This design was run with a modified .lib file in place of the original IHP SG13G2 PDK's. Gate delays, capacitances and power were changed (see the excerpt below), so these are not the results of the original IHP SG13G2. The PDK's .lef, .gds and wire RC files are unchanged.

File: src/rtl/seq_mult_q_pkg.sv
// Shared types and helpers for the iterative shift-add fixed-point multiplier.
// Holds the controller state encoding and the counter-width function.
package seq_mult_q_pkg;

  typedef enum logic [1:0] {
    IDLE,
    BUSY,
    FIN,
    DONE
  } state_t;

  function automatic int clog2(input int n);
    int r;
    r = 0;
    while ((1 << r) < n) r++;
    return r;
  endfunction

endpackage

File: src/rtl/seq_mult_q_post.sv
// Post-processing of the full-width product: round, scale by FRAC_BITS, then clamp or wrap.
// Purely combinational; the parent registers its outputs.
module seq_mult_q_post
  import seq_mult_q_pkg::*;
#(
  parameter int WIDTH     = 16,
  parameter int FRAC_BITS = 8,
  parameter int OUT_W     = 16,
  parameter int SIGNED    = 0,
  parameter int ROUND     = 0,
  parameter int SAT       = 1
) (
  input  logic [2*WIDTH-1:0] p,
  output logic [OUT_W-1:0]   data,
  output logic               ovf
);

  localparam int PW  = 2 * WIDTH;
  // One guard bit above the product keeps the rounding carry; also wide enough to test OUT_W+1 bits.
  localparam int XW  = (PW > OUT_W) ? PW + 1 : OUT_W + 1;
  localparam int RSH = (FRAC_BITS > 0) ? FRAC_BITS - 1 : 0;
  localparam logic signed [XW-1:0] RND =
    ((ROUND != 0) && (FRAC_BITS > 0)) ? (XW'(1) << RSH) : {XW{1'b0}};

  function automatic logic signed [XW-1:0] round_shift(input logic [PW-1:0] prod);
    logic signed [XW-1:0] pe;
    if (SIGNED != 0) pe = {{(XW-PW){prod[PW-1]}}, prod};
    else             pe = {{(XW-PW){1'b0}}, prod};
    return (pe + RND) >>> FRAC_BITS;
  endfunction

  // Returns {ovf, data}; overflow is detected by the bits above the output range.
  function automatic logic [OUT_W:0] saturate(input logic signed [XW-1:0] r);
    logic             hi_ovf;
    logic             lo_ovf;
    logic [OUT_W-1:0] d;
    if (SIGNED != 0) begin
      hi_ovf = !r[XW-1] && (r[XW-2:OUT_W-1] != '0);
      lo_ovf =  r[XW-1] && (r[XW-2:OUT_W-1] != '1);
    end else begin
      hi_ovf = (r[XW-1:OUT_W] != '0);
      lo_ovf = 1'b0;
    end
    d = r[OUT_W-1:0];
    if ((SAT != 0) && hi_ovf) begin
      if (SIGNED != 0) d = {1'b0, {(OUT_W-1){1'b1}}};
      else             d = {OUT_W{1'b1}};
    end else if ((SAT != 0) && lo_ovf) begin
      d = {1'b1, {(OUT_W-1){1'b0}}};
    end
    return {hi_ovf | lo_ovf, d};
  endfunction

  logic [OUT_W:0] res;

  always_comb begin
    res  = saturate(round_shift(p));
    data = res[OUT_W-1:0];
    ovf  = res[OUT_W];
  end

endmodule

File: src/rtl/seq_mult_q.sv
// Radix-2 shift-add multiplier: magnitudes are multiplied over WIDTH cycles, the sign is
// re-applied in FIN, and the scaled result is held on a valid/ready output.
module seq_mult_q
  import seq_mult_q_pkg::*;
#(
  parameter int WIDTH     = 16,
  parameter int FRAC_BITS = 8,
  parameter int OUT_W     = 16,
  parameter int SIGNED    = 0,
  parameter int ROUND     = 0,
  parameter int SAT       = 1
) (
  input  logic             clk,
  input  logic             rst_n,
  input  logic             in_valid,
  output logic             in_ready,
  input  logic [WIDTH-1:0] a,
  input  logic [WIDTH-1:0] b,
  output logic             out_valid,
  input  logic             out_ready,
  output logic [OUT_W-1:0] out_data,
  output logic             ovf
);

  localparam int PW = 2 * WIDTH;
  localparam int CW = clog2(WIDTH);
  localparam logic [CW-1:0] LAST = CW'(WIDTH - 1);

  state_t state, nstate;

  logic [CW-1:0]           cnt;
  logic [PW-1:0]           mcand_p0;
  logic [WIDTH-1:0]        mplier_p0;
  logic [PW-1:0]           acc_p0;
  logic                    neg_p0;
  logic signed [PW-1:0]    prod_p1;
  logic [OUT_W-1:0]        post_data_p1;
  logic                    post_ovf_p1;

  function automatic logic [WIDTH-1:0] mag(input logic [WIDTH-1:0] x);
    if ((SIGNED != 0) && x[WIDTH-1]) return -x;
    else                             return x;
  endfunction

  assign in_ready  = (state == IDLE);
  assign out_valid = (state == DONE);

  always_ff @(posedge clk or negedge rst_n) begin
    if (!rst_n) state <= IDLE;
    else        state <= nstate;
  end

  always_comb begin
    nstate = state;
    case (state)
      IDLE:    if (in_valid) nstate = BUSY;
      BUSY:    if (cnt == LAST) nstate = FIN;
      FIN:     nstate = DONE;
      DONE:    if (out_ready) nstate = IDLE;
      default: nstate = IDLE;
    endcase
  end

  // Stage p0: operand capture and one shift-add step per BUSY cycle
  always_ff @(posedge clk or negedge rst_n) begin
    if (!rst_n) begin
      cnt       <= '0;
      mcand_p0  <= '0;
      mplier_p0 <= '0;
      acc_p0    <= '0;
      neg_p0    <= 1'b0;
    end else begin
      case (state)
        IDLE: begin
          if (in_valid) begin
            mcand_p0  <= {{WIDTH{1'b0}}, mag(a)};
            mplier_p0 <= mag(b);
            neg_p0    <= (SIGNED != 0) && (a[WIDTH-1] ^ b[WIDTH-1]);
            acc_p0    <= '0;
            cnt       <= '0;
          end
        end
        BUSY: begin
          if (mplier_p0[0]) acc_p0 <= acc_p0 + mcand_p0;
          mcand_p0  <= mcand_p0 << 1;
          mplier_p0 <= mplier_p0 >> 1;
          cnt       <= cnt + 1'b1;
        end
        default: ;
      endcase
    end
  end

  // Stage p1: sign re-applied to the magnitude product, then scaled in FIN
  assign prod_p1 = neg_p0 ? -acc_p0 : acc_p0;

  seq_mult_q_post #(
    .WIDTH    (WIDTH),
    .FRAC_BITS(FRAC_BITS),
    .OUT_W    (OUT_W),
    .SIGNED   (SIGNED),
    .ROUND    (ROUND),
    .SAT      (SAT)
  ) u_post (
    .p   (prod_p1),
    .data(post_data_p1),
    .ovf (post_ovf_p1)
  );

  // Stage p2: result register, held from FIN until the next FIN
  always_ff @(posedge clk or negedge rst_n) begin
    if (!rst_n) begin
      out_data <= '0;
      ovf      <= 1'b0;
    end else if (state == FIN) begin
      out_data <= post_data_p1;
      ovf      <= post_ovf_p1;
    end
  end

endmodule

File: config.mk
export PLATFORM = ihp-sg13g2
export DESIGN_NAME = seq_mult_q
export DESIGN_NICKNAME = d
export VERILOG_FILES = /design/src/rtl/seq_mult_q_pkg.sv /design/src/rtl/seq_mult_q_post.sv /design/src/rtl/seq_mult_q.sv
export SDC_FILE = /design/constraint.sdc
export NUM_CORES = 1
export LEC_CHECK = 0
export ABC_AREA = 1
export BUFFER_PORTS_ARGS = -buffer_cell sg13g2_buf_1
export CORE_UTILIZATION = 45
export CTS_BUF_LIST = sg13g2_buf_8
export DETAILED_ROUTE_END_ITERATION = 8
export LIB_FILES = /design/modified/sg13g2_stdcell_typ_1p20V_25C.lib
export SETUP_SLACK_MARGIN = 0.05
export SLEW_MARGIN = 40
export SYNTH_ARGS = -nofsm -noshare
export SYNTH_HDL_FRONTEND = slang
export SYNTH_SLANG_ARGS = --single-unit
File: constraint.sdc
create_clock -name clk -period 1.2 [get_ports clk]
set_input_delay 0.18 -clock clk [delete_from_list [all_inputs] [get_ports clk]]
set_output_delay 0.18 -clock clk [all_outputs]
set_load 0.01 [all_outputs]
File: ihp-sg13g2_excerpts/config.mk
# Some lines of ihp-sg13g2/config.mk
# A value set with ?= is a default, which the design's own settings replace.
export DONT_USE_CELLS += \
sg13g2_lgcp_1 \
sg13g2_sighold \
sg13g2_slgcp_1 \
sg13g2_dfrbp_2
export IO_PLACER_V ?= Metal2
export IO_PLACER_H ?= Metal3
export MIN_ROUTING_LAYER    ?= Metal2
export MAX_ROUTING_LAYER    ?= Metal5
File: ihp-sg13g2_excerpts/tech.lef
# Some lines of ihp-sg13g2/lef/sg13g2_tech.lef
LAYER Metal1
  TYPE ROUTING ;
  DIRECTION HORIZONTAL ;
  PITCH 0.42 ;
  WIDTH 0.16 ;
END Metal1
LAYER Metal2
  TYPE ROUTING ;
  DIRECTION VERTICAL ;
  PITCH 0.48 ;
  WIDTH 0.20 ;
END Metal2
LAYER Metal3
  TYPE ROUTING ;
  DIRECTION HORIZONTAL ;
  PITCH 0.42 ;
  WIDTH 0.20 ;
END Metal3
LAYER Metal4
  TYPE ROUTING ;
  DIRECTION VERTICAL ;
  PITCH 0.48 ;
  WIDTH 0.20 ;
END Metal4
LAYER Metal5
  TYPE ROUTING ;
  DIRECTION HORIZONTAL ;
  PITCH 0.42 ;
  WIDTH 0.20 ;
END Metal5
# Some lines of ihp-sg13g2/lef/sg13g2_stdcell.lef
SITE CoreSite
  CLASS CORE ;
  SIZE 0.48 BY 3.78 ;
END CoreSite
File: ihp-sg13g2_excerpts/setRC.tcl
# Some lines of ihp-sg13g2/setRC.tcl
# kohm/um and pF/um, for estimates until the routed wires are extracted.
set_layer_rc -layer Metal2 -resistance 2.53519E-03 -capacitance 1.69121E-04
set_layer_rc -layer Metal3 -resistance 1.54329E-03 -capacitance 1.82832E-04
set_layer_rc -layer Metal4 -resistance 6.31424E-04 -capacitance 1.66454E-04
set_layer_rc -layer Metal5 -resistance 6.84051E-04 -capacitance 8.57431E-05
set_wire_rc -signal -resistance 2.07259E-03 -capacitance 1.73072E-04
set_wire_rc -clock -resistance 2.48603E-03 -capacitance 1.44812E-04
File: ihp-sg13g2_excerpts/modified/cells.lib
/* modified .lib: these are not the original PDK's values */
/* Excerpt of the modified library that the flow read. Cells: for some kinds of gate, the type with
   the most instances after synthesis of the first run. It also covers part of the worst setup path
   after synthesis of the first run. Some of that path's arcs have their delay table, with only the
   index points near the path's slews and loads. Further tables are examples, with their first few
   index points only. Everything else is left out. */
/* /design/modified/sg13g2_stdcell_typ_1p20V_25C.lib (modified) */
library (sg13g2_stdcell_typ_1p20V_25C) {
  delay_model : table_lookup;
  capacitive_load_unit (1,pf);
  leakage_power_unit : "1pW";
  time_unit : "1ns";
  voltage_unit : "1V";
  nom_voltage : 1.2;
  power_lut_template (POWER_7x7ds1) {
    variable_1 : input_transition_time;
    variable_2 : total_output_net_capacitance;
  }
  lu_table_template (TIMING_DELAY_7x7ds1) {
    variable_1 : input_net_transition;
    variable_2 : total_output_net_capacitance;
  }
  power_lut_template (passive_POWER_7x1ds1) {
    variable_1 : input_transition_time;
  }
  cell (sg13g2_a21oi_1) {
    area : 9.072;
    cell_leakage_power : 121.346;
    pin (Y) {
      direction : "output";
      function : "!((A1*A2)+B1)";
      max_capacitance : 0.3;
    }
    pin (A1) {
      direction : "input";
      capacitance : 0.0020796;
    }
    pin (A2) {
      direction : "input";
      capacitance : 0.00210415;
    }
    pin (B1) {
      direction : "input";
      capacitance : 0.00198602;
    }
  }
  cell (sg13g2_a21oi_2) {
    area : 14.5152;
    pin (Y) {
      direction : "output";
      function : "!((A1*A2)+B1)";
      max_capacitance : 0.6;
      timing () {
        related_pin : "A1";
        timing_sense : negative_unate;
        timing_type : combinational;
        cell_fall (TIMING_DELAY_7x7ds1) {
          index_1 ("0.0186, 0.0966, 0.174");
          index_2 ("0.001, 0.0468");
          values ( \
            "0.0209348, 0.0775048", \
            "0.0369599, 0.101883", \
            "0.0467859, 0.123244" \
          );
        }
      }
    }
    pin (A1) {
      direction : "input";
      capacitance : 0.004011;
    }
    pin (A2) {
      direction : "input";
      capacitance : 0.00419539;
    }
    pin (B1) {
      direction : "input";
      capacitance : 0.00389168;
    }
  }
  cell (sg13g2_and2_1) {
    area : 9.072;
    cell_leakage_power : 156.875;
    pin (X) {
      direction : "output";
      function : "(A*B)";
      max_capacitance : 0.3;
      timing () {
        related_pin : "A";
        timing_sense : positive_unate;
        timing_type : combinational;
        cell_rise (TIMING_DELAY_7x7ds1) {
          index_1 ("0.0186, 0.0966");
          index_2 ("0.001, 0.0234");
          values ( \
            "0.0457453, 0.0932066", \
            "0.0679562, 0.116089" \
          );
        }
      }
    }
    pin (A) {
      direction : "input";
      capacitance : 0.00172894;
    }
    pin (B) {
      direction : "input";
      capacitance : 0.00172456;
    }
  }
  cell (sg13g2_buf_1) {
    area : 7.2576;
    cell_leakage_power : 142.309;
    pin (X) {
      direction : "output";
      function : "A";
      max_capacitance : 0.3;
      timing () {
        related_pin : "A";
        timing_sense : positive_unate;
        timing_type : combinational;
        cell_rise (TIMING_DELAY_7x7ds1) {
          index_1 ("0.0186, 0.0966");
          index_2 ("0.001, 0.0234");
          values ( \
            "0.0397607, 0.092252", \
            "0.0663794, 0.119382" \
          );
        }
      }
    }
    pin (A) {
      direction : "input";
      capacitance : 0.00219549;
    }
  }
  cell (sg13g2_dfrbpq_1) {
    area : 48.9888;
    cell_leakage_power : 1041.45;
    pin (Q) {
      direction : "output";
      function : "IQ";
      max_capacitance : 0.3;
      timing () {
        related_pin : "CLK";
        timing_sense : non_unate;
        timing_type : rising_edge;
        cell_rise (TIMING_DELAY_7x7ds1) {
          index_1 ("0.0186, 0.0966");
          index_2 ("0.001, 0.0234, 0.039");
          values ( \
            "0.0828454, 0.117425, 0.140382", \
            "0.102758, 0.137642, 0.160661" \
          );
        }
      }
    }
    pin (CLK) {
      direction : "input";
      capacitance : 0.00216035;
      internal_power () {
        rise_power (passive_POWER_7x1ds1) {
          index_1 ("0.0186, 0.0966, 0.174");
          values ( \
            "0.0214308, 0.0206814, 0.0207326" \
          );
        }
      }
    }
    pin (D) {
      direction : "input";
      capacitance : 0.0011073;
    }
    pin (RESET_B) {
      direction : "input";
      capacitance : 0.00396759;
    }
    ff (IQ,IQN) {
      clear : "RESET_B'";
      clocked_on : "CLK";
      next_state : "D";
    }
  }
  cell (sg13g2_inv_1) {
    area : 5.4432;
    cell_leakage_power : 117.816;
    pin (Y) {
      direction : "output";
      function : "!(A)";
      max_capacitance : 0.3;
      internal_power () {
        related_pin : "A";
        rise_power (POWER_7x7ds1) {
          index_1 ("0.0186, 0.0966");
          index_2 ("0.001, 0.0234");
          values ( \
            "0.00212572, 0.00273354", \
            "0.00212509, 0.00239519" \
          );
        }
      }
    }
    pin (A) {
      direction : "input";
      capacitance : 0.00194987;
    }
  }
  cell (sg13g2_inv_2) {
    area : 7.2576;
    pin (Y) {
      direction : "output";
      function : "!(A)";
      max_capacitance : 0.6;
      timing () {
        related_pin : "A";
        timing_sense : negative_unate;
        timing_type : combinational;
        cell_rise (TIMING_DELAY_7x7ds1) {
          index_1 ("0.0186, 0.0966");
          index_2 ("0.001, 0.0468");
          values ( \
            "0.0114444, 0.0539533", \
            "0.0215446, 0.0810982" \
          );
        }
      }
    }
    pin (A) {
      direction : "input";
      capacitance : 0.00385892;
    }
  }
  cell (sg13g2_mux2_1) {
    area : 18.144;
    cell_leakage_power : 261.119;
    pin (X) {
      direction : "output";
      function : "(!S*A0)+(S*A1)";
      max_capacitance : 0.3;
      timing () {
        related_pin : "A0";
        timing_sense : positive_unate;
        timing_type : combinational;
        cell_rise (TIMING_DELAY_7x7ds1) {
          index_1 ("0.0186, 0.0966, 0.174");
          index_2 ("0.001, 0.0234, 0.039");
          values ( \
            "0.0629876, 0.119291, 0.154682", \
            "0.0913016, 0.14787, 0.183338", \
            "0.110569, 0.16785, 0.203431" \
          );
        }
      }
    }
    pin (A0) {
      direction : "input";
      capacitance : 0.002002;
    }
    pin (A1) {
      direction : "input";
      capacitance : 0.00207692;
    }
    pin (S) {
      direction : "input";
      capacitance : 0.00363622;
    }
  }
  cell (sg13g2_nand2_1) {
    area : 7.2576;
    cell_leakage_power : 159.241;
    pin (Y) {
      direction : "output";
      function : "!(A*B)";
      max_capacitance : 0.3;
    }
    pin (A) {
      direction : "input";
      capacitance : 0.00204901;
    }
    pin (B) {
      direction : "input";
      capacitance : 0.00211447;
    }
  }
  cell (sg13g2_nand2_2) {
    area : 10.8864;
    pin (Y) {
      direction : "output";
      function : "!(A*B)";
      max_capacitance : 0.6;
      timing () {
        related_pin : "A";
        timing_sense : negative_unate;
        timing_type : combinational;
        cell_rise (TIMING_DELAY_7x7ds1) {
          index_1 ("0.0186, 0.0966");
          index_2 ("0.001, 0.0468, 0.078");
          values ( \
            "0.0145158, 0.0615521, 0.0923469", \
            "0.02767, 0.0918399, 0.123703" \
          );
        }
      }
      timing () {
        related_pin : "B";
        timing_sense : negative_unate;
        timing_type : combinational;
        cell_fall (TIMING_DELAY_7x7ds1) {
          index_1 ("0.0186, 0.0966");
          index_2 ("0.001, 0.0468");
          values ( \
            "0.0238133, 0.0945613", \
            "0.0407224, 0.120809" \
          );
        }
      }
    }
    pin (A) {
      direction : "input";
      capacitance : 0.00397005;
    }
    pin (B) {
      direction : "input";
      capacitance : 0.00405632;
    }
  }
  cell (sg13g2_nor2_1) {
    area : 7.2576;
    cell_leakage_power : 88.7281;
    pin (Y) {
      direction : "output";
      function : "!(A+B)";
      max_capacitance : 0.3;
      timing () {
        related_pin : "B";
        timing_sense : negative_unate;
        timing_type : combinational;
        cell_rise (TIMING_DELAY_7x7ds1) {
          index_1 ("0.0186, 0.0966");
          index_2 ("0.001, 0.0234");
          values ( \
            "0.0187852, 0.0889785", \
            "0.0309087, 0.10769" \
          );
        }
      }
      internal_power () {
        related_pin : "B";
        rise_power (POWER_7x7ds1) {
          index_1 ("0.0186, 0.0966");
          index_2 ("0.001, 0.0234");
          values ( \
            "0.00405789, 0.00481687", \
            "0.00390635, 0.00435673" \
          );
        }
      }
    }
    pin (A) {
      direction : "input";
      capacitance : 0.00234132;
    }
    pin (B) {
      direction : "input";
      capacitance : 0.00224768;
    }
  }
  cell (sg13g2_nor2b_2) {
    area : 12.7008;
    pin (Y) {
      direction : "output";
      function : "!(A+!B_N)";
      max_capacitance : 0.6;
      timing () {
        related_pin : "B_N";
        timing_sense : positive_unate;
        timing_type : combinational;
        cell_rise (TIMING_DELAY_7x7ds1) {
          index_1 ("0.0186, 0.0966");
          index_2 ("0.001, 0.0468");
          values ( \
            "0.0416354, 0.11341", \
            "0.0617895, 0.133627" \
          );
        }
      }
    }
    pin (A) {
      direction : "input";
      capacitance : 0.00436717;
    }
    pin (B_N) {
      direction : "input";
      capacitance : 0.00206396;
    }
  }
  cell (sg13g2_o21ai_1) {
    area : 9.072;
    cell_leakage_power : 181.095;
    pin (Y) {
      direction : "output";
      function : "!((A1+A2)*B1)";
      max_capacitance : 0.3;
      timing () {
        related_pin : "A1";
        timing_sense : negative_unate;
        timing_type : combinational;
        cell_rise (TIMING_DELAY_7x7ds1) {
          index_1 ("0.0186, 0.0966, 0.174");
          index_2 ("0.001, 0.0234");
          values ( \
            "0.0581521, 0.194555", \
            "0.082953, 0.222748", \
            "0.0990791, 0.246876" \
          );
        }
      }
    }
    pin (A1) {
      direction : "input";
      capacitance : 0.00320297;
    }
    pin (A2) {
      direction : "input";
      capacitance : 0.00317357;
    }
    pin (B1) {
      direction : "input";
      capacitance : 0.00304915;
    }
  }
  cell (sg13g2_xnor2_1) {
    area : 14.5152;
    cell_leakage_power : 222.034;
    pin (Y) {
      direction : "output";
      function : "!(A^B)";
      max_capacitance : 0.3;
      timing () {
        related_pin : "A";
        timing_sense : non_unate;
        timing_type : combinational;
        cell_rise (TIMING_DELAY_7x7ds1) {
          index_1 ("0.0186, 0.0966, 0.174");
          index_2 ("0.001, 0.0234");
          values ( \
            "0.0402531, 0.137947", \
            "0.060634, 0.161751", \
            "0.0732949, 0.182312" \
          );
        }
      }
    }
    pin (A) {
      direction : "input";
      capacitance : 0.00404769;
    }
    pin (B) {
      direction : "input";
      capacitance : 0.00366358;
    }
  }
}
# results with the modified .lib
## Word-level counts from Yosys, hierarchy flattened

Index checks and enable logic that the tools add are counted.

- Eq/ne operators: 8
- Add/sub/neg operators: 2
- Mux-type cells: 14
- Reductions and logical operators: 6

Operator list:

| cell | number |
|---|---|
| one-hot mux 32 bit (2 select lines) | 2 |
| two-way mux 32 bit | 3 |
| adder 32 bit | 1 |
| two-way mux 16 bit | 2 |
| one-hot mux 16 bit (2 select lines) | 1 |
| nonzero test 17 bit | 1 |
| one-hot mux 2 bit (4 select lines) | 1 |
| one-hot mux 4 bit (2 select lines) | 1 |
| two-way mux 2 bit | 3 |
| != test 2 bit, second input constant | 3 |
| AND reduction 3 bit | 2 |
| adder 4 x 1 -> 4 bit, second input constant | 1 |
| == test 2 bit, second input constant | 2 |
| == test 4 bit, second input constant | 1 |
| two-way mux 4 bit | 1 |
| == test 2 x 1 -> 1 bit, second input constant | 1 |
| logical NOT 2 bit | 1 |
| != test 2 x 1 -> 1 bit, second input constant | 1 |
| AND reduction 2 bit | 1 |
| nonzero test 2 bit | 1 |

- Register bits: 103
- Logic and storage cells: 37
- Output and inout port bits: 19
- Input port bits: 36

## Logic depth before layout (Yosys ltp)

Gate-level depths: netlist of the first run.

- Depth in word-level cells: 3
- Depth in mapped cells: 38
- Gate-level depth less buffers: 38

## Hierarchy

A second synthesis of the first run with hierarchy kept.

- Cell total of the unflattened synthesis: 771
- Area, all modules: 10921.3 um^2

Modules (own cells, without submodules):

| module | area each (um^2) | sequential area each (um^2) | cells each | instances |
|---|---|---|---|---|
| seq_mult_q | 10583.8 | 5045.8 | 730 | 1 |
| seq_mult_q_post | 337.5 | 0.0 | 41 | 1 |

## Worst setup path before layout of the first run

No wires, ideal clock.

- Kind: register to register
- From: reg acc_p0[0]
- To: reg acc_p0[31]
- Path buffers: 0
- Setup slack: 0.171 ns
- Library setup time: 0.060 ns
- Cell stages (with the launch flop): 38
- Arrival time: 0.970 ns
- Period minus slack after synthesis: 1.029 ns
- Data required time: 1.140 ns
- Path through: dfrbpq_1 > nor2b_2 > a21oi_2 > nor2b_2 > nor2b_2 > nor2b_2 > nor2b_1 > nor3_2 > nor2b_2 > nor3_2 > nor2b_2 > nor3_2 > nor2b_2 > nor3_2 > nor2b_2 > nor3_2 > nor2b_2 > nor3_2 > [... 2 more ...] > nor2b_2 > nor2b_2 > nor2b_2 > nor2b_2 > nor2b_2 > nor2b_2 > nor2b_2 > nor2b_2 > nor2b_1 > nor2b_2 > nor2b_2 > nor3_2 > nor2b_1 > nor2_1 > nor2b_1 > inv_2 > nand2_2 > nand2_2

- Cells in the longest elaborated chain, start to end: 3

RTL lines:

| element | line | source |
|---|---|---|
| start: declaration | seq_mult_q.sv:34 | `logic [PW-1:0] acc_p0;` |
| start signal: assignment | seq_mult_q.sv:84 | `if (mplier_p0[0]) acc_p0 <= acc_p0 + mcand_p0;` |
| adder 32 bit | seq_mult_q.sv:84 |  |
| two-way mux 32 bit | seq_mult_q.sv:84 |  |
| one-hot mux 32 bit (2 select lines) | seq_mult_q.sv:73 | `case (state)` |

Every way passes these cells. The select of a mux whose other input is x is not followed.
A chain may end at the register's enable or synchronous reset.

## Worst setup path in the final report of the first run

- From: reg acc_p0[0]
- To: reg acc_p0[15]

The elaborated chain is that of the path after synthesis.

## Cells and area after synthesis of the first run, for the excerpt's cell types

Cells by type:

| cell type | number | area of all instances (um^2) |
|---|---|---|
| nor2_1 | 152 | 1103.2 |
| inv_1 | 143 | 778.4 |
| dfrbpq_1 | 103 | 5045.8 |
| a21oi_1 | 78 | 707.6 |
| nand2_1 | 40 | 290.3 |
| nor2b_2 | 34 | 431.8 |
| buf_1 | 26 | 188.7 |
| and2_1 | 14 | 127.0 |
| mux2_1 | 11 | 199.6 |
| xnor2_1 | 10 | 145.2 |
| o21ai_1 | 8 | 72.6 |
| inv_2 | 8 | 58.1 |
| nand2_2 | 4 | 43.5 |
| a21oi_2 | 1 | 14.5 |
| other types (12) | 139 | 1557.0 |
| total | 771 | 10763.2 |

## Cell delays on the worst setup path before layout of the first run

No wires, ideal clock.

- Kind: register to register
- Clock arrival at the launching flip-flop: 0.0000 ns

Arcs:

| cell type | arc | edges | input slew (ns) | load (pF) | arc delay (ns) |
|---|---|---|---|---|---|
| dfrbpq_1 | CLK->Q | rise->rise | 0.0000 | 0.0065 | 0.0865 |
| nor2b_2 | B_N->Y | rise->rise | 0.0202 | 0.0105 | 0.0569 |
| a21oi_2 | A1->Y | rise->fall | 0.0327 | 0.0063 | 0.0306 |
| nor2b_2 | A->Y | fall->rise | 0.0236 | 0.0061 | 0.0251 |
| nor2b_2 | A->Y | rise->fall | 0.0234 | 0.0079 | 0.0159 |
| nor2b_2 | A->Y | fall->rise | 0.0158 | 0.0067 | 0.0249 |
| nor2b_1 | A->Y | rise->fall | 0.0247 | 0.0064 | 0.0193 |
| nor3_2 | C->Y | fall->rise | 0.0178 | 0.0068 | 0.0383 |
| nor2b_2 | A->Y | rise->fall | 0.0424 | 0.0061 | 0.0175 |
| nor3_2 | C->Y | fall->rise | 0.0144 | 0.0068 | 0.0378 |
| nor2b_2 | A->Y | rise->fall | 0.0422 | 0.0061 | 0.0175 |
| nor3_2 | C->Y | fall->rise | 0.0144 | 0.0068 | 0.0378 |
| [... 14 more ...] | - | - | - | - | - |
| nor2b_2 | A->Y | rise->fall | 0.0200 | 0.0079 | 0.0153 |
| nor2b_2 | A->Y | fall->rise | 0.0160 | 0.0023 | 0.0180 |
| nor2b_1 | A->Y | rise->fall | 0.0156 | 0.0063 | 0.0175 |
| nor2b_2 | A->Y | fall->rise | 0.0177 | 0.0068 | 0.0253 |
| nor2b_2 | A->Y | rise->fall | 0.0250 | 0.0064 | 0.0151 |
| nor3_2 | C->Y | fall->rise | 0.0146 | 0.0046 | 0.0326 |
| nor2b_1 | A->Y | rise->fall | 0.0348 | 0.0044 | 0.0185 |
| nor2_1 | B->Y | fall->rise | 0.0148 | 0.0023 | 0.0223 |
| nor2b_1 | A->Y | rise->fall | 0.0198 | 0.0038 | 0.0152 |
| inv_2 | A->Y | fall->rise | 0.0141 | 0.0042 | 0.0138 |
| nand2_2 | B->Y | rise->fall | 0.0099 | 0.0039 | 0.0264 |
| nand2_2 | A->Y | fall->rise | 0.0187 | 0.0011 | 0.0146 |

- Arrival time: 0.9695 ns
- Data required time: 1.1401 ns
- Setup slack: 0.1705 ns

# results with the modified .lib
==> results of run 1 <==
[worst register-to-register path, stage delays in order, from the launching register on]
cell,delay [ns]
sg13g2_dfrbpq_2,0.10
sg13g2_nor2b_2,0.06
sg13g2_a21oi_2,0.03
sg13g2_nor2b_2,0.03
sg13g2_nor2b_2,0.02
sg13g2_nor2b_2,0.03
sg13g2_nor2b_2,0.02
sg13g2_nor3_2,0.04
sg13g2_nor2b_2,0.02
sg13g2_nor3_2,0.05
sg13g2_nor2b_2,0.02
sg13g2_nor3_2,0.04
sg13g2_nor2b_2,0.02
sg13g2_nor3_2,0.04
sg13g2_nor2b_2,0.02
sg13g2_nor3_2,0.05
sg13g2_nor2b_2,0.02
sg13g2_nor3_2,0.05
sg13g2_buf_1,0.06
sg13g2_buf_1,0.05
sg13g2_buf_1,0.05
sg13g2_buf_1,0.05
sg13g2_buf_1,0.05
sg13g2_buf_1,0.05
sg13g2_buf_1,0.05
sg13g2_buf_1,0.05
sg13g2_nor3_1,0.02
sg13g2_a21o_1,0.06
[cell usage after synthesis (8+ instances only)]
cell,n,area share
sg13g2_nor2_1,152,0.10
sg13g2_inv_1,143,0.072
sg13g2_dfrbpq_1,103,0.47
sg13g2_a21oi_1,78,0.066
sg13g2_a22oi_1,42,0.042
sg13g2_nand2_1,40,0.027
sg13g2_nor2b_2,34,0.040
sg13g2_buf_1,26,0.018
sg13g2_nor3_1,24,0.020
sg13g2_nor2b_1,22,0.019
sg13g2_nor3_2,17,0.026
sg13g2_and2_1,14,0.012
sg13g2_a21o_1,13,0.015
sg13g2_mux2_1,11,0.019
sg13g2_xnor2_1,10,0.013
sg13g2_inv_2,8,0.0054
sg13g2_nor2_2,8,0.0081
sg13g2_o21ai_1,8,0.0067
[power groups by stage]
| stage | registers [W] | clock network, W | logic (W) |
|---|---|---|---|
| floorplan | 0.0131 | 0 | 0.00531 |
| global placement | 0.0133 | 0 | 0.00649 |
| detailed placement | 0.0133 | 0 | 0.00663 |
| CTS | 0.0132 | 0.00232 | 0.00671 |
| global route | 0.0133 | 0.00244 | 0.00786 |
| finish | 0.0132 | 0.00226 | 0.00709 |
[per-layer routing]
metal / track usage / share of wire
Metal2: 0.155 / 0.51
Metal3: 0.116 / 0.46
Metal5: 0 / 0.0015
Metal4: 0 / 0.026
[through the flow]
step	total power [W]	hold WS (ns)	cell area, um^2	setup WS, ns
after CTS	0.0223	0.0967	11900	0.0419
after detailed placement	0.0199	0.138	11400	0.0267
final	0.0226	0.114	12100	0.000263
after global placement	0.0197	0.135	11400	0.0807
after floorplan	0.0185	0.130	10800	0.171
after global routing	0.0236	0.0993	12100	-0.0962
[flip-flops by register name (all words and copies together), names as in the netlist]
signal	flops
mcand_p0	32
out_data	16
mplier_p0	16
acc_p0	32
state	2
cnt	4
ovf	1
[area by class of cell]
cell class,count,area (um^2),share of cell area
repair buffers,134,1020,0.0843
inverters,151,840,0.0695
clock buffers,17,401,0.0332
multi-input cells,490,4720,0.391
clock inverters,9,49.0,0.00406
flip-flops and latches,103,5050,0.418
[final timing paths]
path                           start       endpoint  slack, ns  depth (start not counted)
max                        acc_p0[0]     acc_p0[15]     0.0003                         27
min                            b[15]  mplier_p0[15]       0.11                          3
max reg2reg                acc_p0[0]     acc_p0[15]     0.0003                         27
min reg2reg                   cnt[3]         cnt[3]       0.14                          2
max in group asynchronous      rst_n   mcand_p0[18]       0.66                          3
min in group asynchronous      rst_n   mplier_p0[5]       0.25                          1
[repair_timing]
item / in CTS / in global routing
endpoints found under the setup margin: 3 / 6
resized for setup: 0 / 13
pin swaps: 0 / 2
hold buffers: 0 / 0
setup buffers: 4 / 23
[cell families after synthesis]
group,after synthesis,synth area share
AOI/OAI and AO/OA,143,0.133
xor gates and xnor gates,13,0.0175
buffers and inverters,178,0.0966
DFF,103,0.469
muxes,11,0.0185
and+or+nand+nor,323,0.266
==> run summary, run 1 <==
• **clock slew seen by the registers of the worst setup and hold paths** 0.02 ns
• **wire length after detailed routing** 17.9 mm
• **post-synthesis average cell area** 14.0 um^2
• **number of pins with negative max-slew slack in the final report** 0
• **actual transition at the worst max-transition pin** 0.193 ns
• **routed length on Metal3** 8.20 mm
• **category of cells accounting for the largest share of critical-path delay** simple AND/OR/NAND/NOR gates
• **Top Ports** 55
• **Routed WL per cell** 19.8 um
• **number of cells after detailed placement** 851
• **antenna violations before repair** 0
• **number of placement rows** 40
• **Synth Instances** 771
• **Fin Clk Skew** 0.00632 ns
• **hpwl dp** 13.9 mm
• **most used cell along the critical path** sg13g2_nor2b_2
• **first-pass iteration count of the detailed router** 4
• **die area** 0.0360 mm^2
• **peak fanout along the critical path** 3
• **sequential cell area fraction in the yosys report** 0.469
• **endpoint kind of the worst setup timing path** register
• **Peak VDD IR** 32000 uV
• **power per cell area** 1870 mW/mm^2
• **Slowest Stage Delay on Critical Path** 0.10 ns
• **number of global-route vias before repair** 5005
• **DRC errors left** 0
• **Final nets** 933
• **number of well-tap cells placed** 0
• **Final Setup Violations** 0
• **number of port buffers** 54
• **share of power burned in the clock network** 0.100
• **Routed Metal2 length** 9.21 mm
• **most common cell after layout, fill and taps aside** sg13g2_inv_1
• **Sw Share** 0.180
• **distinct cell type count of the synthesized netlist** 26
• **highest-count cells in the layout ignoring fill and taps** 152 x sg13g2_inv_1, 149 x sg13g2_nor2_1, 128 x sg13g2_buf_1, 101 x sg13g2_dfrbpq_1, 78 x sg13g2_a21oi_1
• **Final Instance Count excl. Fillers** 904
• **overflow left after global routing** 0
• **clock period minus worst slack** 1.20 ns
• **number of clock sinks seen by CTS** 103
• **crit path buf inv count** 8
• **Int Power** 0.0185 W
• **max-fanout violation count** 1
• **Max transition margin** 0.923
• **maximum number of pins on one net before global-route repair** 17
• **Num CTS Buffers** 17
• **wire length of the first global-routing pass** 28.9 mm
• **CTS tree** built
• **path category of the worst min-delay check** in2reg
• **category of the most critical setup path** reg2reg
• **endpoints failing hold** 0
• **combinational cell fraction of total power** 0.314
• **routed wl Metal4** 457 um
• **H-tree depth** 4
• **# diodes** 0
• **Skew-Pair Late Insertion Delay** 0.17 ns
• **leakage** 1550 nW
• **Die H** 190 um
• **failing checks** max-fanout violations
• **number of warnings issued by yosys** 1
• **initial core utilization** 0.462
• **remaining antenna violation count** 0
• **maximum buffer depth of the clock tree** 2
• **arrival time reported for the critical path endpoint** 1.31 ns
• **unrepaired setup endpoints after global routing** yes
• **cell area after technology mapping** 0.0108 mm^2
• **total net switching power** 0.00407 W
• **run status** complete, but fails checks
• **nets in the synthesized netlist** 807
• **x dimension of the die** 190 um
• **root cell of the clock tree** sg13g2_buf_8
• **Synth Flop Type** sg13g2_dfrbpq_1
• **number of vias per cell after detailed routing** 5.57
• **via count of the routed design** 5033
• **proportion of layout cells with a drive suffix above 1** 0.118
• **GRT Overall Usage** 0.0668
• **last weighted congestion value of the routability-driven placer** 0.515
• **worst endpoint required time** 1.31 ns
• **Filler Cells Inserted** 1369
• **Iteration-0 DRC Markers** 173
• **Max Fclk** 0.834 GHz
• **final critical-path share of the clock period** 1.00
• **placeable core region** 0.0233 mm^2
• **sequential share of power** 0.586
• **Final Util** 0.519
• **final-layout setup total negative slack** 0 ns
• **Layout area overhead** 12.2%
• **number of max-capacitance violations reported** 0
• **Yosys reg bits** 103
• **critical path launch point type** register
• **cell with the biggest individual delay on the critical path** sg13g2_dfrbpq_2
Power figures use the tool's default switching activity.
==> run 2, diff against run 1 <==
REMOVE_ABC_BUFFERS = 1   (was unset)
SKIP_LAST_GASP = 1   (was unset)
# results with the modified .lib
==> run 2 against run 1 <==
  * The run ends with max-fanout violations, negative setup slack unresolved
  * Hold slack got worse by 0.0022 ns
  * Sequential power barely moved
  * Routed wire length rose by 10%
  * Die area did not move
  * Final area rose by 1.2%
  * Via count rose by 4.9%
  * Critical path depth fell by 6
  * Worst setup slack got worse by 0.031 ns
  * Sequential share of layout area fell by 0.53 points
  * Final cell count rose by 3.0%
  * Register-to-register slack got worse by 0.03 ns
  * Clock power barely moved
  * Largest power group unchanged
  * Highest routed layer is now Metal4
==> run summary, run 2 (synthesized netlist as in run 1, its figures left out) <==
• **run status** complete, but fails checks
• **failing checks** max-fanout violations, negative setup slack
• **number of well-tap cells placed** 0
• **H-tree depth** 4
• **endpoint kind of the worst setup timing path** register
• **root cell of the clock tree** sg13g2_buf_8
• **most common cell after layout, fill and taps aside** sg13g2_buf_1
• **initial core utilization** 0.462
• **setup ws final** -0.0304 ns
• **wire length of the first global-routing pass** 32.5 mm
• **registers with the most flip-flops** acc_p0 x32, mcand_p0 x32
• **critical path launch point type** register
• **hpwl dp** 14.9 mm
• **via count of the routed design** 5280
• **power consumption** 0.0230 W
• **actual transition at the worst max-transition pin** 0.178 ns
• **routed wl Metal4** 961 um
• **number of port buffers** 54
• **max-fanout violation count** 1
• **number of clock sinks seen by CTS** 103
• **power per cell area** 1880 mW/mm^2
• **Num CTS Buffers** 17
• **maximum buffer depth of the clock tree** 2
• **unrepaired setup endpoints after global routing** yes
• **maximum number of pins on one net before global-route repair** 17
• **placeable core region** 0.0233 mm^2
• **endpoints failing hold** 0
• **last weighted congestion value of the routability-driven placer** 0.484
• **antenna violations before repair** 0
• **number of placement rows** 40
• **peak fanout along the critical path** 3
• **die area** 0.0360 mm^2
• **Routed WL per cell** 21.2 um
• **overflow left after global routing** 0
• **number of pins with negative max-slew slack in the final report** 0
• **Routed Metal2 length** 10.6 mm
• **first-pass iteration count of the detailed router** 4
• **number of max-capacitance violations reported** 0
• **Die H** 190 um
• **highest-count cells in the layout ignoring fill and taps** 154 x sg13g2_buf_1, 152 x sg13g2_inv_1, 149 x sg13g2_nor2_1, 102 x sg13g2_dfrbpq_1, 78 x sg13g2_a21oi_1
• **DRC errors left** 0
• **arrival time reported for the critical path endpoint** 1.34 ns
• **Iteration-0 DRC Markers** 264
• **# diodes** 0
• **Top Ports** 55
• **final design area excluding fillers** 0.0122 mm^2
• **clock slew seen by the registers of the worst setup and hold paths** 0.02 ns
• **remaining antenna violation count** 0
• **CTS Hold Bufs** 0
• **Max transition margin** 0.929
• **wire length after detailed routing** 19.8 mm
• **Final Util** 0.525
• **Final Setup Violations** 1
• **Layout area overhead** 13.6%
• **number of vias per cell after detailed routing** 5.67
• **top layer reached by signal wires** Metal4
• **clock period minus worst slack** 1.23 ns
• **Fin Clk Skew** 0.00284 ns
• **path category of the worst min-delay check** in2reg
• **post-place instance area** 0.0114 mm^2
• **routed length on Metal3** 8.20 mm
• **category of the most critical setup path** reg2reg
• **worst endpoint required time** 1.31 ns
• **Max Fclk** 0.813 GHz
• **GRT Overall Usage** 0.0765
• **Final nets** 960
• **x dimension of the die** 190 um
• **Skew-Pair Late Insertion Delay** 0.18 ns
• **Peak VDD IR** 30900 uV
• **number of global-route vias before repair** 5269
• **proportion of layout cells with a drive suffix above 1** 0.113
• **CTS tree** built
• **final critical-path share of the clock period** 1.03
• **leakage** 1540 nW
• **worst slack at placement** 0.0230 ns
run 2: area by class of cell:
| class | count | area [um^2] |
|---|---|---|
| Fill cell | 1347 | 11100 |
| Clock inverter | 9 | 49.0 |
| Timing Repair Buffer | 161 | 1180 |
| Clock buffer | 17 | 401 |
| Multi-Input combinational cell | 490 | 4720 |
| Inverter | 151 | 836 |
| Sequential cell | 103 | 5050 |
run 2: power breakdown:
group | internal, W | total (W) | switching (W)
Clock | 0.00153 | 0.00229 | 0.000757
Combinational | 0.00438 | 0.00749 | 0.00310
Sequential | 0.0128 | 0.0132 | 0.000449
Total | 0.0187 | 0.0230 | 0.00431
run 2: timing repair:
| action | in CTS | in global routing |
|---|---|---|
| setup buffers | 45 | 16 |
| resized for setup | 2 | 11 |
| setup endpoints to repair | 3 | 12 |
| endpoints found under the hold margin | 0 | 0 |
| pin swaps | 0 | 2 |
run 2: metrics by stage:
| stage | hold WS (ns) | cells | setup TNS, ns |
|---|---|---|---|
| 6_report | 0.112 | 931 | -0.0304 |
| 5_1_grt | 0.102 | 931 | -0.538 |
| 4_1_cts | 0.0989 | 926 | 0 |
| 3_5_place_dp | 0.136 | 855 | 0 |
| 3_3_place_gp | 0.136 | 855 | 0 |
| 2_1_floorplan | 0.130 | 744 | 0 |
run 2: layer usage:
| metal | vias to the layer above | GRT usage |
|---|---|---|
| Metal1 | 2826 | - |
| Metal2 | 2309 | 0.199 |
| Metal3 | 145 | 0.114 |
| Metal4 | 0 | 0.00224 |
| Metal5 | - | 0 |
run 2: worst paths after layout:
check / startpoint / end / slack, ns / depth (start not counted)
setup / recovery: acc_p0[0] / acc_p0[2] / -0.03 / 21
hold / removal: b[15] / mplier_p0[15] / 0.11 / 3
setup reg to reg: acc_p0[0] / acc_p0[2] / -0.03 / 21
hold reg to reg: cnt[3] / cnt[3] / 0.14 / 2
max in group asynchronous: rst_n / out_data[1] / 0.64 / 3
min in group asynchronous: rst_n / mplier_p0[8] / 0.20 / 1
run 2: critical path: stages, from the launching register on:
cell,delay [ns]
sg13g2_dfrbpq_1,0.09
sg13g2_nor2b_2,0.06
sg13g2_a21oi_2,0.05
sg13g2_buf_1,0.06
sg13g2_buf_1,0.05
sg13g2_buf_1,0.05
sg13g2_buf_1,0.05
sg13g2_buf_1,0.05
sg13g2_buf_1,0.05
sg13g2_buf_2,0.06
sg13g2_buf_1,0.05
sg13g2_buf_1,0.05
sg13g2_buf_1,0.06
sg13g2_buf_1,0.06
sg13g2_buf_1,0.05
sg13g2_buf_1,0.05
sg13g2_buf_2,0.06
sg13g2_buf_2,0.06
sg13g2_buf_1,0.05
sg13g2_nand2b_1,0.03
sg13g2_nand3b_1,0.06
sg13g2_o21ai_1,0.04
==> run 3, diff against run 2 <==
CORE_UTILIZATION = 60   (was 45)
PLACE_DENSITY = 0.82   (was unset)
# results with the modified .lib
==> run 3 against run 2 <==
  * The run still ends with max-fanout violations, negative setup slack unresolved
  * Utilization up 20 points
  * Maximum frequency down 14%
  * Clock-buffer cell count unchanged
  * Hold slack worse by 0.0015 ns
  * Combinational power up 28%
  * Clock skew up 0.0030 ns
  * Non-clock buffer count up 64
  * Worst setup slack worse by 0.20 ns
  * Via count up 16%
  * Total power up 9.7%
  * Final cell count up 6.9%
  * First-iteration DRC count up 75%
  * Critical path type unchanged
  * Critical endpoint is now acc_p0[3]
  * Largest power group unchanged
==> run summary, run 3 (synthesized netlist as in run 1, its figures left out) <==
• **endpoints failing hold** 0
• **leakage** 741 nW
• **actual transition at the worst max-transition pin** 0.232 ns
• **Fin Clk Skew** 0.00582 ns
• **cell with the biggest individual delay on the critical path** sg13g2_dfrbpq_2
• **wire length after detailed routing** 24.0 mm
• **root cell of the clock tree** sg13g2_buf_8
• **Top Ports** 55
• **number of port buffers** 54
• **power per cell area** 1970 mW/mm^2
• **crit path buf inv count** 20
• **post-place instance area** 0.0114 mm^2
• **hpwl dp** 14.3 mm
• **path category of the worst min-delay check** in2reg
• **number of placement rows** 35
• **number of pins with negative max-slew slack in the final report** 0
• **x dimension of the die** 169 um
• **final-layout setup total negative slack** -1.77 ns
• **Die H** 169 um
• **Final nets** 1024
• **most common cell after layout, fill and taps aside** sg13g2_buf_1
• **unrepaired setup endpoints after global routing** yes
• **critical path launch point type** register
• **endpoint kind of the worst setup timing path** register
• **number of vias per cell after detailed routing** 6.15
• **maximum buffer depth of the clock tree** 2
• **Routed WL per cell** 24.1 um
• **Max transition margin** 0.907
• **Iteration-0 DRC Markers** 463
• **worst endpoint required time** 1.32 ns
• **number of clock sinks seen by CTS** 103
• **final critical-path share of the clock period** 1.19
• **GRT Overall Usage** 0.0986
• **H-tree depth** 4
• **clock period minus worst slack** 1.43 ns
• **Max Fclk** 0.700 GHz
• **placeable core region** 0.0177 mm^2
• **number of global-route vias before repair** 5296
• **die area** 0.0285 mm^2
• **antenna violations before repair** 0
• **initial core utilization** 0.610
• **last weighted congestion value of the routability-driven placer** 0.507
• **via count of the routed design** 6123
• **DRC errors left** 0
• **max-fanout violation count** 1
• **registers with the most flip-flops** acc_p0 x32, mcand_p0 x32
• **maximum number of pins on one net before global-route repair** 17
• **number of well-tap cells placed** 0
• **Slowest Stage Delay on Critical Path** 0.10 ns
• **category of cells accounting for the largest share of critical-path delay** buffers and inverters
• **Skew-Pair Late Insertion Delay** 0.18 ns
• **clock slew seen by the registers of the worst setup and hold paths** 0.02 ns
• **Peak VDD IR** 22500 uV
• **Final Instance Count excl. Fillers** 995
• **Layout area overhead** 18.7%
• **arrival time reported for the critical path endpoint** 1.54 ns
• **CTS tree** built
• **category of the most critical setup path** reg2reg
• **peak fanout along the critical path** 3
• **wire length of the first global-routing pass** 32.9 mm
• **proportion of layout cells with a drive suffix above 1** 0.119
• **overflow left after global routing** 0
• **number of max-capacitance violations reported** 0
• **failing checks** max-fanout violations, negative setup slack
• **most used cell along the critical path** sg13g2_buf_1
• **run status** complete, but fails checks
• **Num CTS Buffers** 17
• **Final Setup Violations** 14
• **highest-count cells in the layout ignoring fill and taps** 212 x sg13g2_buf_1, 152 x sg13g2_inv_1, 148 x sg13g2_nor2_1, 98 x sg13g2_dfrbpq_1, 78 x sg13g2_a21oi_1
• **final design area excluding fillers** 0.0128 mm^2
• **number of cells after detailed placement** 854
• **remaining antenna violation count** 0
• **# diodes** 0
• **first-pass iteration count of the detailed router** 5
• **setup ws final** -0.228 ns
==> run 3: cell count changes in the layout (fill, tap and decap cells not counted), moves of 2 or more <==
cell             change
sg13g2_buf_1        +58
sg13g2_buf_2         +3
sg13g2_buf_8         +3
sg13g2_dfrbpq_1      -4
sg13g2_dfrbpq_2      +4
sg13g2_inv_2         -2
sg13g2_inv_4         +2
==> run 3: layout make-up <==
class	count	area, um^2
flip-flops and latches	103	5050
fillers	770	4880
multi-input cells	490	4730
repair buffers	225	1700
inverters	151	844
clock buffers	17	401
clock inverters	9	49.0
==> run 3: power breakdown <==
group | internal [W] | switching (W)
Clock | 0.00153 | 0.000763
Sequential | 0.0128 | 0.000518
Combinational | 0.00552 | 0.00408
Total | 0.0198 | 0.00536
==> run 3: through the flow <==
stage	power, W	worst slack, ns	hold WS, ns	util
CTS	0.0229	0.00780	0.0981	0.688
global placement	0.0197	0.0958	0.135	0.644
finish	0.0252	-0.228	0.110	0.724
global route	0.0262	-0.333	0.0865	0.724
detailed placement	0.0200	-0.0174	0.137	0.644
floorplan	0.0182	0.101	0.130	-
==> run 3: metal layers <==
metal   vias up  track usage  wire, um
Metal5        -            0        39
Metal3      437        0.134      8740
Metal4       23      0.00673      3260
Metal2     2713        0.270     11900
Metal1     2950            -         -
==> run 3: timing repair <==
action / CTS / global route
pin swaps: 1 / 6
setup buffers: 43 / 82
hold buffers: 0 / 0
gates resized for setup: 3 / 29
endpoints found under the setup margin: 5 / 13
==> run 3: worst paths after layout <==
check | slack (ns) | end | start | cells past startpoint
worst max-delay path | -0.23 | acc_p0[3] | acc_p0[1] | 26
worst max register to register | -0.23 | acc_p0[3] | acc_p0[1] | 26
worst min-delay path | 0.11 | cnt[2] | in_valid | 2
max in group asynchronous | 0.59 | mcand_p0[15] | rst_n | 3
min in group asynchronous | 0.34 | out_data[1] | rst_n | 2
worst min register to register | 0.14 | cnt[2] | cnt[2] | 2
